[config.mk]
export PLATFORM = asap7
export DESIGN_NAME = enc_4to2_seq_flat
export DESIGN_NICKNAME = d
export VERILOG_FILES = /design/src/rtl/enc_4to2_seq_pkg.sv /design/src/rtl/enc_4to2_seq_if.sv /design/src/rtl/enc_4to2_seq_pick_first.sv /design/src/rtl/enc_4to2_seq.sv /design/src/flat_wrapper.sv
export SDC_FILE = /design/constraint.sdc
export NUM_CORES = 1
export LEC_CHECK = 0
export ABC_CLOCK_PERIOD_IN_PS = 194
export BUFFER_PORTS_ARGS = -buffer_cell BUFx2_ASAP7_75t_R
export CAP_MARGIN = 40
export CORE_UTILIZATION = 48
export CORNER = BC
export CTS_CLUSTER_SIZE = 25
export DETAILED_ROUTE_END_ITERATION = 7
export PLACE_DENSITY = 0.82
export SLEW_MARGIN = 25
export SYNTH_ARGS = -nofsm -noshare
export SYNTH_HDL_FRONTEND = slang
export SYNTH_HIERARCHICAL = 1
export SYNTH_MINIMUM_KEEP_SIZE = 0
export SYNTH_SLANG_ARGS = --single-unit
[constraint.sdc]
# times in ps, capacitances in fF
create_clock -name clk_in -period 194 [get_ports clk_in]
set_input_delay 9.7 -clock clk_in [delete_from_list [all_inputs] [get_ports clk_in]]
set_output_delay 9.7 -clock clk_in [all_outputs]
set_load 2 [all_outputs]
[src/rtl/enc_4to2_seq_pkg.sv]
// Shared types and widths for the sequential 4-to-2 encoder and its helpers.
package enc_pkg;

  localparam int ENC_W  = 4;
  localparam int CODE_W = 2;

  typedef enum logic {
    IDLE = 1'b0,
    EMIT = 1'b1
  } state_e;

endpackage

[src/rtl/enc_4to2_seq_if.sv]
// Request/handshake bundle between a request collector (master) and the encoder (slave).
interface enc_4to2_seq_if;
  import enc_pkg::*;

  logic [ENC_W-1:0]  req_in;
  logic              load_in;
  logic              ready_in;
  logic [CODE_W-1:0] code_out;
  logic              valid_out;
  logic              busy_out;
  logic              done_out;

  modport master (
    output req_in, load_in, ready_in,
    input  code_out, valid_out, busy_out, done_out
  );

  modport slave (
    input  req_in, load_in, ready_in,
    output code_out, valid_out, busy_out, done_out
  );

endinterface

[src/rtl/enc_4to2_seq_pick_first.sv]
// Finds the first set bit of vec at or after index start, wrapping from the top back to 0.
module pick_first
  import enc_pkg::*;
(
  input  logic [ENC_W-1:0]  vec,
  input  logic [CODE_W-1:0] start,
  output logic [CODE_W-1:0] code
);

  logic              found_s;
  logic [CODE_W-1:0] idx_s;

  // Wrapping scan; the first hit wins and later hits are masked by found_s.
  always_comb begin
    code    = {CODE_W{1'b0}};
    found_s = 1'b0;
    idx_s   = {CODE_W{1'b0}};
    for (int i = 0; i < ENC_W; i++) begin
      idx_s   = start + CODE_W'(i);
      code    = (!found_s && vec[idx_s]) ? idx_s : code;
      found_s = found_s | vec[idx_s];
    end
  end

endmodule

[src/rtl/enc_4to2_seq.sv]
// Sequential 4-to-2 encoder: captures a request vector and hands out one set-bit index per handshake.
module enc_4to2_seq
  import enc_pkg::*;
#(
  parameter bit RR_EN = 1'b0
)(
  input  logic          clk_in,
  input  logic          rst_n_in,
  enc_4to2_seq_if.slave bus
);

  state_e            state_r, state_nxt_s;
  logic [ENC_W-1:0]  pending_r, pending_nxt_s;
  logic [CODE_W-1:0] rr_r, rr_nxt_s;
  logic [CODE_W-1:0] code_r, code_nxt_s;
  logic              valid_r, busy_r, done_r, done_nxt_s;
  logic [ENC_W-1:0]  emit_mask_s;
  logic [CODE_W-1:0] pick_start_s, pick_code_s;

  assign emit_mask_s  = {{(ENC_W-1){1'b0}}, 1'b1} << code_r;
  // The offered code is precomputed from next-state so code_out can come straight from a flop.
  assign pick_start_s = RR_EN ? rr_nxt_s : {CODE_W{1'b0}};

  pick_first u_pick (
    .vec   (pending_nxt_s),
    .start (pick_start_s),
    .code  (pick_code_s)
  );

  // Next-state, pending/pointer update and done pulse generation.
  always_comb begin
    state_nxt_s   = state_r;
    pending_nxt_s = pending_r;
    rr_nxt_s      = rr_r;
    done_nxt_s    = 1'b0;
    case (state_r)
      IDLE: begin
        if (bus.load_in) begin
          if (bus.req_in != {ENC_W{1'b0}}) begin
            pending_nxt_s = bus.req_in;
            state_nxt_s   = EMIT;
          end else begin
            done_nxt_s = 1'b1;
          end
        end else begin
          pending_nxt_s = pending_r;
        end
      end
      EMIT: begin
        if (bus.ready_in) begin
          pending_nxt_s = pending_r & ~emit_mask_s;
          rr_nxt_s      = RR_EN ? (code_r + {{(CODE_W-1){1'b0}}, 1'b1}) : rr_r;
          if (pending_nxt_s == {ENC_W{1'b0}}) begin
            state_nxt_s = IDLE;
            done_nxt_s  = 1'b1;
          end else begin
            state_nxt_s = EMIT;
          end
        end else begin
          pending_nxt_s = pending_r;
        end
      end
      default: begin
        state_nxt_s   = IDLE;
        pending_nxt_s = {ENC_W{1'b0}};
      end
    endcase
    code_nxt_s = (state_nxt_s == EMIT) ? pick_code_s : {CODE_W{1'b0}};
  end

  // State and registered outputs; synchronous active-low reset discards everything.
  always_ff @(posedge clk_in) begin
    if (!rst_n_in) begin
      state_r   <= IDLE;
      pending_r <= {ENC_W{1'b0}};
      rr_r      <= {CODE_W{1'b0}};
      code_r    <= {CODE_W{1'b0}};
      valid_r   <= 1'b0;
      busy_r    <= 1'b0;
      done_r    <= 1'b0;
    end else begin
      state_r   <= state_nxt_s;
      pending_r <= pending_nxt_s;
      rr_r      <= rr_nxt_s;
      code_r    <= code_nxt_s;
      valid_r   <= (state_nxt_s == EMIT);
      busy_r    <= (state_nxt_s == EMIT);
      done_r    <= done_nxt_s;
    end
  end

  assign bus.code_out  = code_r;
  assign bus.valid_out = valid_r;
  assign bus.busy_out  = busy_r;
  assign bus.done_out  = done_r;

endmodule

[src/flat_wrapper.sv]
// flat-port wrapper written by rule: the top's interface ports become plain ports
module enc_4to2_seq_flat import enc_pkg::*;
#(
  parameter bit RR_EN = 1'b0
)
  (clk_in, rst_n_in, bus_req_in, bus_load_in, bus_ready_in, bus_code_out, bus_valid_out, bus_busy_out, bus_done_out);
  enc_4to2_seq_if bus_i ();
  input  logic clk_in;
  input  logic rst_n_in;
  input wire logic [$bits(bus_i.req_in)-1:0] bus_req_in;
  input wire logic [$bits(bus_i.load_in)-1:0] bus_load_in;
  input wire logic [$bits(bus_i.ready_in)-1:0] bus_ready_in;
  output wire logic [$bits(bus_i.code_out)-1:0] bus_code_out;
  output wire logic [$bits(bus_i.valid_out)-1:0] bus_valid_out;
  output wire logic [$bits(bus_i.busy_out)-1:0] bus_busy_out;
  output wire logic [$bits(bus_i.done_out)-1:0] bus_done_out;
  assign bus_i.req_in = bus_req_in;
  assign bus_i.load_in = bus_load_in;
  assign bus_i.ready_in = bus_ready_in;
  assign bus_code_out = bus_i.code_out;
  assign bus_valid_out = bus_i.valid_out;
  assign bus_busy_out = bus_i.busy_out;
  assign bus_done_out = bus_i.done_out;
  enc_4to2_seq #(.RR_EN(RR_EN)) u_core (.clk_in(clk_in), .rst_n_in(rst_n_in), .bus(bus_i));
endmodule
==> impl_metrics.yaml, run 1 <==
drt:
  antenna_left: 0
  vias: 724
  drcViolationCount: 0
  drtIter0Drc: 4
  wl_per_cell_um: 1.22
  finalWirelength_um: 156
  drt_first_pass_iters: 2
  vias_per_cell: 5.66
placed_design:
  hpwl_um: 128
  dp.cells: 121
  dpl_cell_area_um2: 10.7
  place.gp.congestion: 0.491
  numPortBuffers: 12
worst_setup_path:
  setup.worst_path.start_class: "flop"
  critical_path.slowest_cell: "DFFHQNx2"
  crit_buf_inv: 2
  cp.arrival_ps: 218
  path_cells: "INVx4 -> OR4x1 -> AO32x1 -> INVx4 -> OAI21x1 -> AO32x1 -> AOI21x1 -> AND3x1 -> OA21x2"
  critPathCaptureType: "flop"
  crit_path_max_fanout: 2
  cp_top_family: "compound AO/OA/AOI/OAI gates"
  cpPeakStageDelay_ps: 48
  crit_required_ps: 217
  path_class: "reg2reg"
cts:
  clock_latency_ps: 29
  cts_max_path_buffers: 2
  cts_sinks: 8
  cts_root_buffer: "BUFx2"
  clkTransAtPathRegs_ps: 14
  cts_buffers: 3
  tritoncts: "done"
  htreeDepth: 1
global_route:
  grt_pass1_wl_um: 245
  grt.total_usage: 0.0556
  overflow: 0
  grt_max_degree: 10
  grt_pass1_vias: 669
layout:
  final_cell_mix: "BUFx2, BUFx3, INVx1"
  final_util: 0.670
  fin_cells: 128
  nNetsFinal: 107
  diodes: 0
  final_common_cell: "BUFx2"
  nFillCells: 107
  drive_gt1_frac: 0.520
  syn_to_final_growth_pct: 32.3
  multiInputGateArea_um2: 4.69
  regArea_um2: 2.36
  fin_area_um2: 11.3
outcome:
  status: "finished with violations"
  violations: "negative setup slack"
power:
  total_power_uw: 196
  powerDensity_nw_per_um2: 17400
  peakVddDrop_mv: 3.92
  power.leakage_nw: 7.54
sta:
  skew_ps: 2.77
  slew_viol_final: 0
  hold_violations: 0
  worst_pin_slew_ps: 34.3
  finalCriticalPeriod_ps: 195
  layout_setup_ws_ps: -1.13
  relSlewSlack: 0.893
  rsz0062_at_grt: "yes"
  max_freq_mhz: 5120
  fin_crit_sh: 1.01
  final-setup-viol-count: 1
  finalSetupTns_ps: -1.13
run:
  max_cap_viol_count: 0
yosys:
  ys_seq_area_frac: 0.274
  ys_types: 24
  synthCells: 72
  syn_area_per_cell_um2: 0.118
  yosys_warnings: 34
  synthesis.area_um2: 8.53
  ys_ff_latch: 8
worst_hold_path:
  hp-class: "in2reg"
floorplanning:
  coreArea_um2: 16.8
  ios: 13
  die-width_um: 6.22
  die_area_um2: 38.6
  die_y_um: 6.22
  initial_core_util: 0.506
  fp-row-count: 15
[worst min-delay path, cell delays in order]
cell and delay, ps:
BUFx2 11, OR4x2 14, OAI22x1 7
[cells in the mapped netlist]
cell type	instances	area (um^2)
OR4x1	3	0.306
DFFHQNx1	8	2.33
TIELOx1	1	0.0437
AO21x1	4	0.350
NAND2x2	1	0.146
BUFx2	2	0.146
OA211x2	2	0.233
AOI21x1	2	0.233
BUFx6f	5	0.729
INVx2	2	0.117
NAND3x1	1	0.160
OA21x2	4	0.408
AND2x4	4	0.583
OAI22x1	1	0.146
AND3x1	2	0.175
OR3x1	2	0.175
OR4x2	1	0.117
INVx4	1	0.0875
AND2x2	2	0.175
AO32x1	5	0.583
NAND2x1	6	0.525
INVx1	10	0.437
NOR2x1	1	0.0875
OAI21x1	2	0.233
[sequential cells by signal (all words and copies together), names as in the netlist]
name	flops
u_core/bus.code_out	2
u_core/bus.busy_out	1
u_core/pending_r	4
u_core/bus.done_out	1
[report_power, final]
| group | leakage (nW) | switching, mW | total (mW) | internal (mW) |
|---|---|---|---|---|
| Combinational | 5.97 | 0.0342 | 0.0739 | 0.0397 |
| Clock | 0.174 | 0.0227 | 0.0499 | 0.0272 |
| Sequential | 1.39 | 0.00375 | 0.0725 | 0.0687 |
| Total | 7.54 | 0.0607 | 0.196 | 0.136 |
[routing by layer]
metal  wire length, um  global-route usage  vias up
M7                   0                   0        -
M2                  53              0.0972      379
M6                   0                   0        0
M3                  76               0.112       44
M1                   -                   -      289
M4                  15              0.0164       12
M5                  11              0.0480        0
[metrics by stage]
stage                     hold WS [ps]  worst slack, ps
after global routing             0.772            -6.13
after detailed placement          33.1            -5.26
after floorplan                   19.2            -12.2
after global placement            32.8            -2.97
after CTS                         1.02            -2.81
final                             1.18            -1.13
[cell families (layout without fill, tap and decap cells)]
kind of cell,Yosys count,after routing,share of synthesized area
buffers and inverters,20,44,0.178
other,1,3,0.00513
AOI/OAI and AO/OA,20,20,0.256
DFF,8,8,0.274
and+or+nand+nor,23,23,0.287
[what timing repair did]
| action | 4_1_cts | 5_1_grt |
|---|---|---|
| hold buffers | 0 | 0 |
| gates cloned | 0 | 0 |
| pin swaps | 3 | 5 |
| hold endpoints to repair | 0 | 0 |
| setup buffers | 2 | 1 |
| setup endpoints to repair | 1 | 2 |
| resized for setup | 1 | 1 |
[final timing paths]
check	startpoint	endpoint	slack, ps	cells past startpoint
worst max-delay path	u_core/bus.code_out[0]	u_core/bus.code_out[0]	-1	9
worst min-delay path	bus_req_in[2]	u_core/bus.done_out	1	3
worst max register to register	u_core/bus.code_out[0]	u_core/bus.code_out[0]	-1	9
worst min register to register	u_core/pending_r[0]	u_core/bus.done_out	59	3
[final cells by class]
type	count	area share
clock buffers	4	0.0258
inverters	13	0.0607
multi-input cells	43	0.416
flip-flops and latches	8	0.209
well taps	30	0.0775
tie cells	3	0.0116
repair buffers	27	0.199
No activity file was read; power rests on OpenSTA's default activity.
==> inputs of run 2 (changes only) <==
--- a/config.mk
+++ b/config.mk
@@ -5,14 +5,15 @@
 export SDC_FILE = /design/constraint.sdc
 export NUM_CORES = 1
 export LEC_CHECK = 0
+export ABC_AREA = 1
 export ABC_CLOCK_PERIOD_IN_PS = 194
 export BUFFER_PORTS_ARGS = -buffer_cell BUFx2_ASAP7_75t_R
 export CAP_MARGIN = 40
-export CORE_UTILIZATION = 48
+export CORE_UTILIZATION = 52
 export CORNER = BC
 export CTS_CLUSTER_SIZE = 25
 export DETAILED_ROUTE_END_ITERATION = 7
-export PLACE_DENSITY = 0.82
+export PLACE_DENSITY = 0.84
 export SLEW_MARGIN = 25
 export SYNTH_ARGS = -nofsm -noshare
 export SYNTH_HDL_FRONTEND = slang
==> impl_metrics.yaml, run 2 <==
outcome:
  status: "finished with violations"
  violations: "negative setup slack"
yosys:
  ys_types: 23
  ys_ff_latch: 8
  yosys.area.top_type_share: 0.178
  synth-compound-area-share: 0.245
  synthesis.area_um2: 13.1
  synthTopCellsByArea: "DFFHQNx1, NAND2x1, AOI21x1"
  synth.largest_area_cell: "DFFHQNx1"
  syn_area_per_cell_um2: 0.114
  synth_comb_area_leader: "simple AND/OR/NAND/NOR gates"
  synth-simple-area-share: 0.433
  synthFlopType: "DFFHQNx1"
  synth_adder_area_share: 0
  synthCells: 115
  synth_xor_area_frac: 0.0245
  yosysMostFrequentCell: "NAND2x1"
  ys_top_cells_by_count: "NAND2x1, INVx1, AOI21x1, NOR2x1"
  ys_seq_area_frac: 0.178
  async_flop_share: 0
  yosys_warnings: 34
layout:
  final_common_cell: "BUFx3"
  top_register: "u_core/pending_r"
  fin_cells: 207
  nFillCells: 117
  final_cell_mix: "BUFx3, NAND2x1, BUFx2"
  largest_reg_flops: 4
  fin_area_um2: 18.3
  diodes: 0
  drive_gt1_frac: 0.485
  syn_to_final_growth_pct: 39.8
  nNetsFinal: 180
drt:
  drcViolationCount: 0
  drtIter0Drc: 6
  wl_per_cell_um: 1.23
  drt_first_pass_iters: 2
  vias_per_cell: 4.99
  finalWirelength_um: 255
  antenna_left: 0
  vias: 1033
sta:
  final-setup-viol-count: 2
  layout_setup_ws_ps: -29.3
  fin_crit_sh: 1.15
  max_freq_mhz: 4480
  skew_ps: 1.57
  rsz0062_at_grt: "yes"
  worst_pin_slew_ps: 47.0
  hold_violations: 0
  slew_viol_final: 0
  finalCriticalPeriod_ps: 223
  relSlewSlack: 0.853
worst_setup_path:
  reg2reg_depth: 16
  crit_path_max_fanout: 5
  crit_buf_inv: 3
  path_class: "reg2reg"
  critical_path.slowest_cell: "DFFHQNx2"
  cp_top_family: "simple AND/OR/NAND/NOR gates"
  cp_common_cell: "NOR2x1"
  setup.worst_path.start_class: "flop"
  crit_required_ps: 212
  critPathCaptureType: "flop"
  cp.arrival_ps: 241
  path_depth: 16
  cpPeakStageDelay_ps: 52
  path_cells: "INVx5 -> NAND2x2 -> NAND2x1 -> NAND2x1 -> NAND2x2 -> NAND2x1 -> INVx1 -> NOR2x1 -> NOR2x1 -> NOR2x1 -> NOR2x1 -> NOR2x1 -> NAND3x1 -> NAND2x2 -> INVx2 -> AOI211x1"
power:
  power.leakage_nw: 12.3
  peakVddDrop_mv: 7.48
  powerDensity_nw_per_um2: 15200
floorplanning:
  initial_core_util: 0.542
  die_y_um: 7.02
  fp-row-count: 18
  die_area_um2: 49.2
  die-width_um: 7.02
  ios: 13
  coreArea_um2: 24.1
placed_design:
  numPortBuffers: 12
  hpwl_um: 194
  dp.cells: 192
  place_ws_ps: -33.6
  dpl_cell_area_um2: 17.0
  place.gp.congestion: 0.487
cts:
  cts_max_path_buffers: 2
  cts_root_buffer: "BUFx2"
  cts_sinks: 8
  tritoncts: "done"
  cts_buffers: 3
  clock_latency_ps: 29
  htreeDepth: 1
  clkTransAtPathRegs_ps: 13
run:
  max_cap_viol_count: 0
global_route:
  grt_pass1_vias: 1048
  overflow: 0
  grt_pass1_wl_um: 417
  grt_max_degree: 11
  grt.total_usage: 0.0676
worst_hold_path:
  whs_path_depth: 3
  hp-class: "in2reg"
==> run 2: what timing repair did <==
item | in CTS | in global routing
setup buffers | 7 | 3
pin swaps | 7 | 3
endpoints found under the hold margin | 3 | 0
resized for setup | 2 | 1
hold buffers | 1 | 0
setup endpoints to repair | 2 | 2
==> run 2: worst register-to-register path, stage delays in order (launching register included) <==
cell	delay (ps)
DFFHQNx2	52
INVx5	8
NAND2x2	12
NAND2x1	9
NAND2x1	13
NAND2x2	9
NAND2x1	12
INVx1	9
NOR2x1	11
NOR2x1	10
NOR2x1	9
NOR2x1	9
NOR2x1	13
NAND3x1	12
NAND2x2	10
INVx2	6
AOI211x1	10
==> run 2: path summary, 6_finish.rpt <==
kind,end,from,slack [ps]
setup reg to reg,u_core/bus.code_out[1],u_core/bus.busy_out,-29
hold reg to reg,u_core/bus.busy_out,u_core/pending_r[1],61
setup / recovery,u_core/bus.code_out[1],u_core/bus.busy_out,-29
hold / removal,u_core/pending_r[1],rst_n_in,6
==> run 2: stage by stage <==
step / hold slack [ps] / setup TNS [ps] / total power, mW / util
after floorplan: 13.0 / -47.8 / 0.182 / -
after global placement: 28.2 / -58.5 / 0.212 / 0.704
after detailed placement: 29.0 / -62.2 / 0.215 / 0.704
after CTS: 5.10 / -53.5 / 0.272 / 0.746
after global routing: 7.01 / -75.6 / 0.288 / 0.757
final: 6.10 / -56.6 / 0.278 / 0.757
==> run 2: kinds of logic after synthesis <==
logic type / count (synthesis)
DFF: 8
xor gates and xnor gates: 2
AOI/OAI and AO/OA: 27
other: 1
buffers and inverters: 24
and+or+nand+nor: 53
==> run 2: area by class of cell <==
| type | count | area (um^2) | area share |
|---|---|---|---|
| repair buffers | 47 | 3.92 | 0.215 |
| flip-flops and latches | 8 | 2.36 | 0.129 |
| tie cells | 9 | 0.394 | 0.0215 |
| multi-input cells | 82 | 9.19 | 0.502 |
| well taps | 36 | 1.05 | 0.0574 |
| inverters | 21 | 1.08 | 0.0590 |
| clock buffers | 4 | 0.292 | 0.0159 |
==> run 2: report_power, final <==
part / total (mW) / internal, mW / switching, mW
Sequential: 0.0763 / 0.0700 / 0.00623
Combinational: 0.151 / 0.0675 / 0.0832
Clock: 0.0512 / 0.0272 / 0.0240
Total: 0.278 / 0.165 / 0.113
==> run 2: routing by layer <==
layer	vias to the layer above	track usage	part of all wire	wire, um
M1	453	-	-	-
M2	535	0.121	0.35	88
M3	34	0.155	0.56	143
M4	11	0.0236	0.059	15
M5	0	0.0267	0.031	8
M6	0	0	0	0
M7	-	0	0	0
==> inputs of run 3 (changes only) <==
--- a/config.mk
+++ b/config.mk
@@ -11,6 +11,7 @@
 export CAP_MARGIN = 40
 export CORE_UTILIZATION = 52
 export CORNER = BC
+export CTS_CLUSTER_DIAMETER = 8
 export CTS_CLUSTER_SIZE = 25
 export DETAILED_ROUTE_END_ITERATION = 7
 export PLACE_DENSITY = 0.84
@@ -20,3 +21,4 @@
 export SYNTH_HIERARCHICAL = 1
 export SYNTH_MINIMUM_KEEP_SIZE = 0
 export SYNTH_SLANG_ARGS = --single-unit
+export TNS_END_PERCENT = 50
==> impl_metrics.yaml, run 3 (same netlist as run 2, synthesis figures left out) <==
floorplanning:
  die_area_um2: 49.2
  fp-row-count: 18
  initial_core_util: 0.542
  coreArea_um2: 24.1
  die_y_um: 7.02
  die-width_um: 7.02
  ios: 13
layout:
  syn_to_final_growth_pct: 36.8
  final_common_cell: "BUFx3"
  nFillCells: 111
  diodes: 0
  fin_cells: 202
  largest_reg_flops: 4
  multiInputGateArea_um2: 9.19
  top_register: "u_core/pending_r"
  regArea_um2: 2.36
  nNetsFinal: 175
  drive_gt1_frac: 0.464
  final_cell_mix: "BUFx3, NAND2x1, BUFx2"
worst_setup_path:
  r2r-end: "u_core/bus.code_out[1]"
  cpPeakStageDelay_ps: 50
  critical_path.slowest_cell: "DFFHQNx2"
  crit_required_ps: 213
  cp.arrival_ps: 247
  setup.worst_path.start_class: "flop"
  rrSetupSlack_ps: -35
  crit_end: "u_core/bus.code_out[1]"
  r2r_start: "u_core/bus.busy_out"
  cp_common_cell: "NOR2x1"
  critPathCaptureType: "flop"
  reg2reg_depth: 16
  path_class: "reg2reg"
  cp-startpoint: "u_core/bus.busy_out"
  path_cells: "INVx5 -> NAND2x2 -> NAND2x1 -> NAND2x1 -> NAND2x2 -> NAND2x1 -> INVx1 -> NOR2x1 -> NOR2x1 -> NOR2x1 -> NOR2x1 -> NOR2x1 -> NAND3x1 -> NAND2x2 -> INVx2 -> AOI211x1"
  crit_path_max_fanout: 5
sta:
  slew_viol_final: 0
  rsz0062_at_grt: "yes"
  relSlewSlack: 0.858
  hold_violations: 0
  layout_setup_ws_ps: -34.5
  final-setup-viol-count: 2
  skew_ps: 2.02
  worst_pin_slew_ps: 45.5
  finalCriticalPeriod_ps: 229
  fin_crit_sh: 1.18
  max_freq_mhz: 4380
cts:
  cts_max_path_buffers: 2
  cts_buffers: 3
  cts_root_buffer: "BUFx2"
  cts_sinks: 8
  clkTransAtPathRegs_ps: 14
  htreeDepth: 1
  clock_latency_ps: 29
  tritoncts: "done"
drt:
  drcViolationCount: 0
  drt_first_pass_iters: 2
  vias: 1005
  wl_per_cell_um: 1.17
  finalWirelength_um: 237
  drtIter0Drc: 3
  antenna_left: 0
  vias_per_cell: 4.98
outcome:
  status: "finished with violations"
  violations: "negative setup slack"
placed_design:
  hpwl_um: 202
  numPortBuffers: 12
  place.gp.congestion: 0.485
  dp.cells: 193
  place_ws_ps: -31.6
global_route:
  grt_pass1_wl_um: 397
  overflow: 0
  grt.total_usage: 0.0624
  grt_pass1_vias: 999
  grt_max_degree: 11
power:
  power.leakage_nw: 11.9
  powerDensity_nw_per_um2: 15300
  peakVddDrop_mv: 8.17
worst_hold_path:
  whs_path_depth: 3
  hp-class: "in2reg"
run:
  max_cap_viol_count: 0
-- run 3: cell types whose count changed in the layout (fill, tap and decap cells not counted), sizes merged --
cell,before,now
BUF,51,46
-- run 3: cell type report --
cell class | count | share of cell area
multi-input cells | 82 | 0.513
well taps | 36 | 0.0587
tie cells | 9 | 0.0220
inverters | 21 | 0.0595
repair buffers | 42 | 0.198
clock buffers | 4 | 0.0163
flip-flops and latches | 8 | 0.132
-- run 3: per-stage QoR --
stage           util  power [mW]  TNS [ps]  instance area (um^2)  hold WS (ps)
2_1_floorplan      -       0.182     -47.8                  13.5          13.0
3_3_place_gp   0.708       0.213     -57.1                  17.1          28.7
3_5_place_dp   0.708       0.215     -60.7                  17.1          29.3
4_1_cts        0.723       0.266     -57.4                  17.5          4.64
5_1_grt        0.741       0.283     -88.6                  17.9          5.87
6_report       0.741       0.273     -67.8                  17.9          4.77
-- run 3: worst min path at each step --
| stage | startpoint | end | slack [ps] |
|---|---|---|---|
| after global routing | rst_n_in | u_core/bus.done_out | 6 |
| after floorplan | rst_n_in | u_core/bus.busy_out | 13 |
| after global placement | rst_n_in | u_core/bus.code_out[1] | 29 |
| after CTS | rst_n_in | u_core/bus.done_out | 5 |
| final | rst_n_in | u_core/bus.done_out | 5 |
| after detailed placement | rst_n_in | u_core/bus.code_out[1] | 29 |
-- run 3: worst max-delay path, delay by kind of cell (launching register included) --
family / cells / cell delay, ps
AO/OA/AOI/OAI: 1 / 9
buffers and inverters: 3 / 22
AND/OR/NAND/NOR: 12 / 134
flip-flops: 1 / 50
-- run 3: timing repair --
action	4_1_cts	5_1_grt
pin swaps	0	10
setup endpoints to repair	2	2
gates resized for setup	1	1
setup buffers	0	4
hold buffers	1	0
hold endpoints to repair	2	0
-- run 3: routing by layer --
layer / global-route usage / vias to the layer above / wire [um] / part of all wire
M6: 0 / 0 / 0 / 0
M5: 0.0241 / 0 / 11 / 0.046
M3: 0.142 / 28 / 128 / 0.54
M4: 0.0236 / 10 / 13 / 0.055
M1: - / 443 / - / -
M2: 0.112 / 524 / 84 / 0.35
M7: 0 / - / 0 / 0
-- run 3: power by group --
part,switching [mW],leakage (nW),internal [mW]
logic,0.0818,10.4,0.0636
registers,0.00584,1.38,0.0700
clock network,0.0245,0.174,0.0272
total,0.112,11.9,0.161
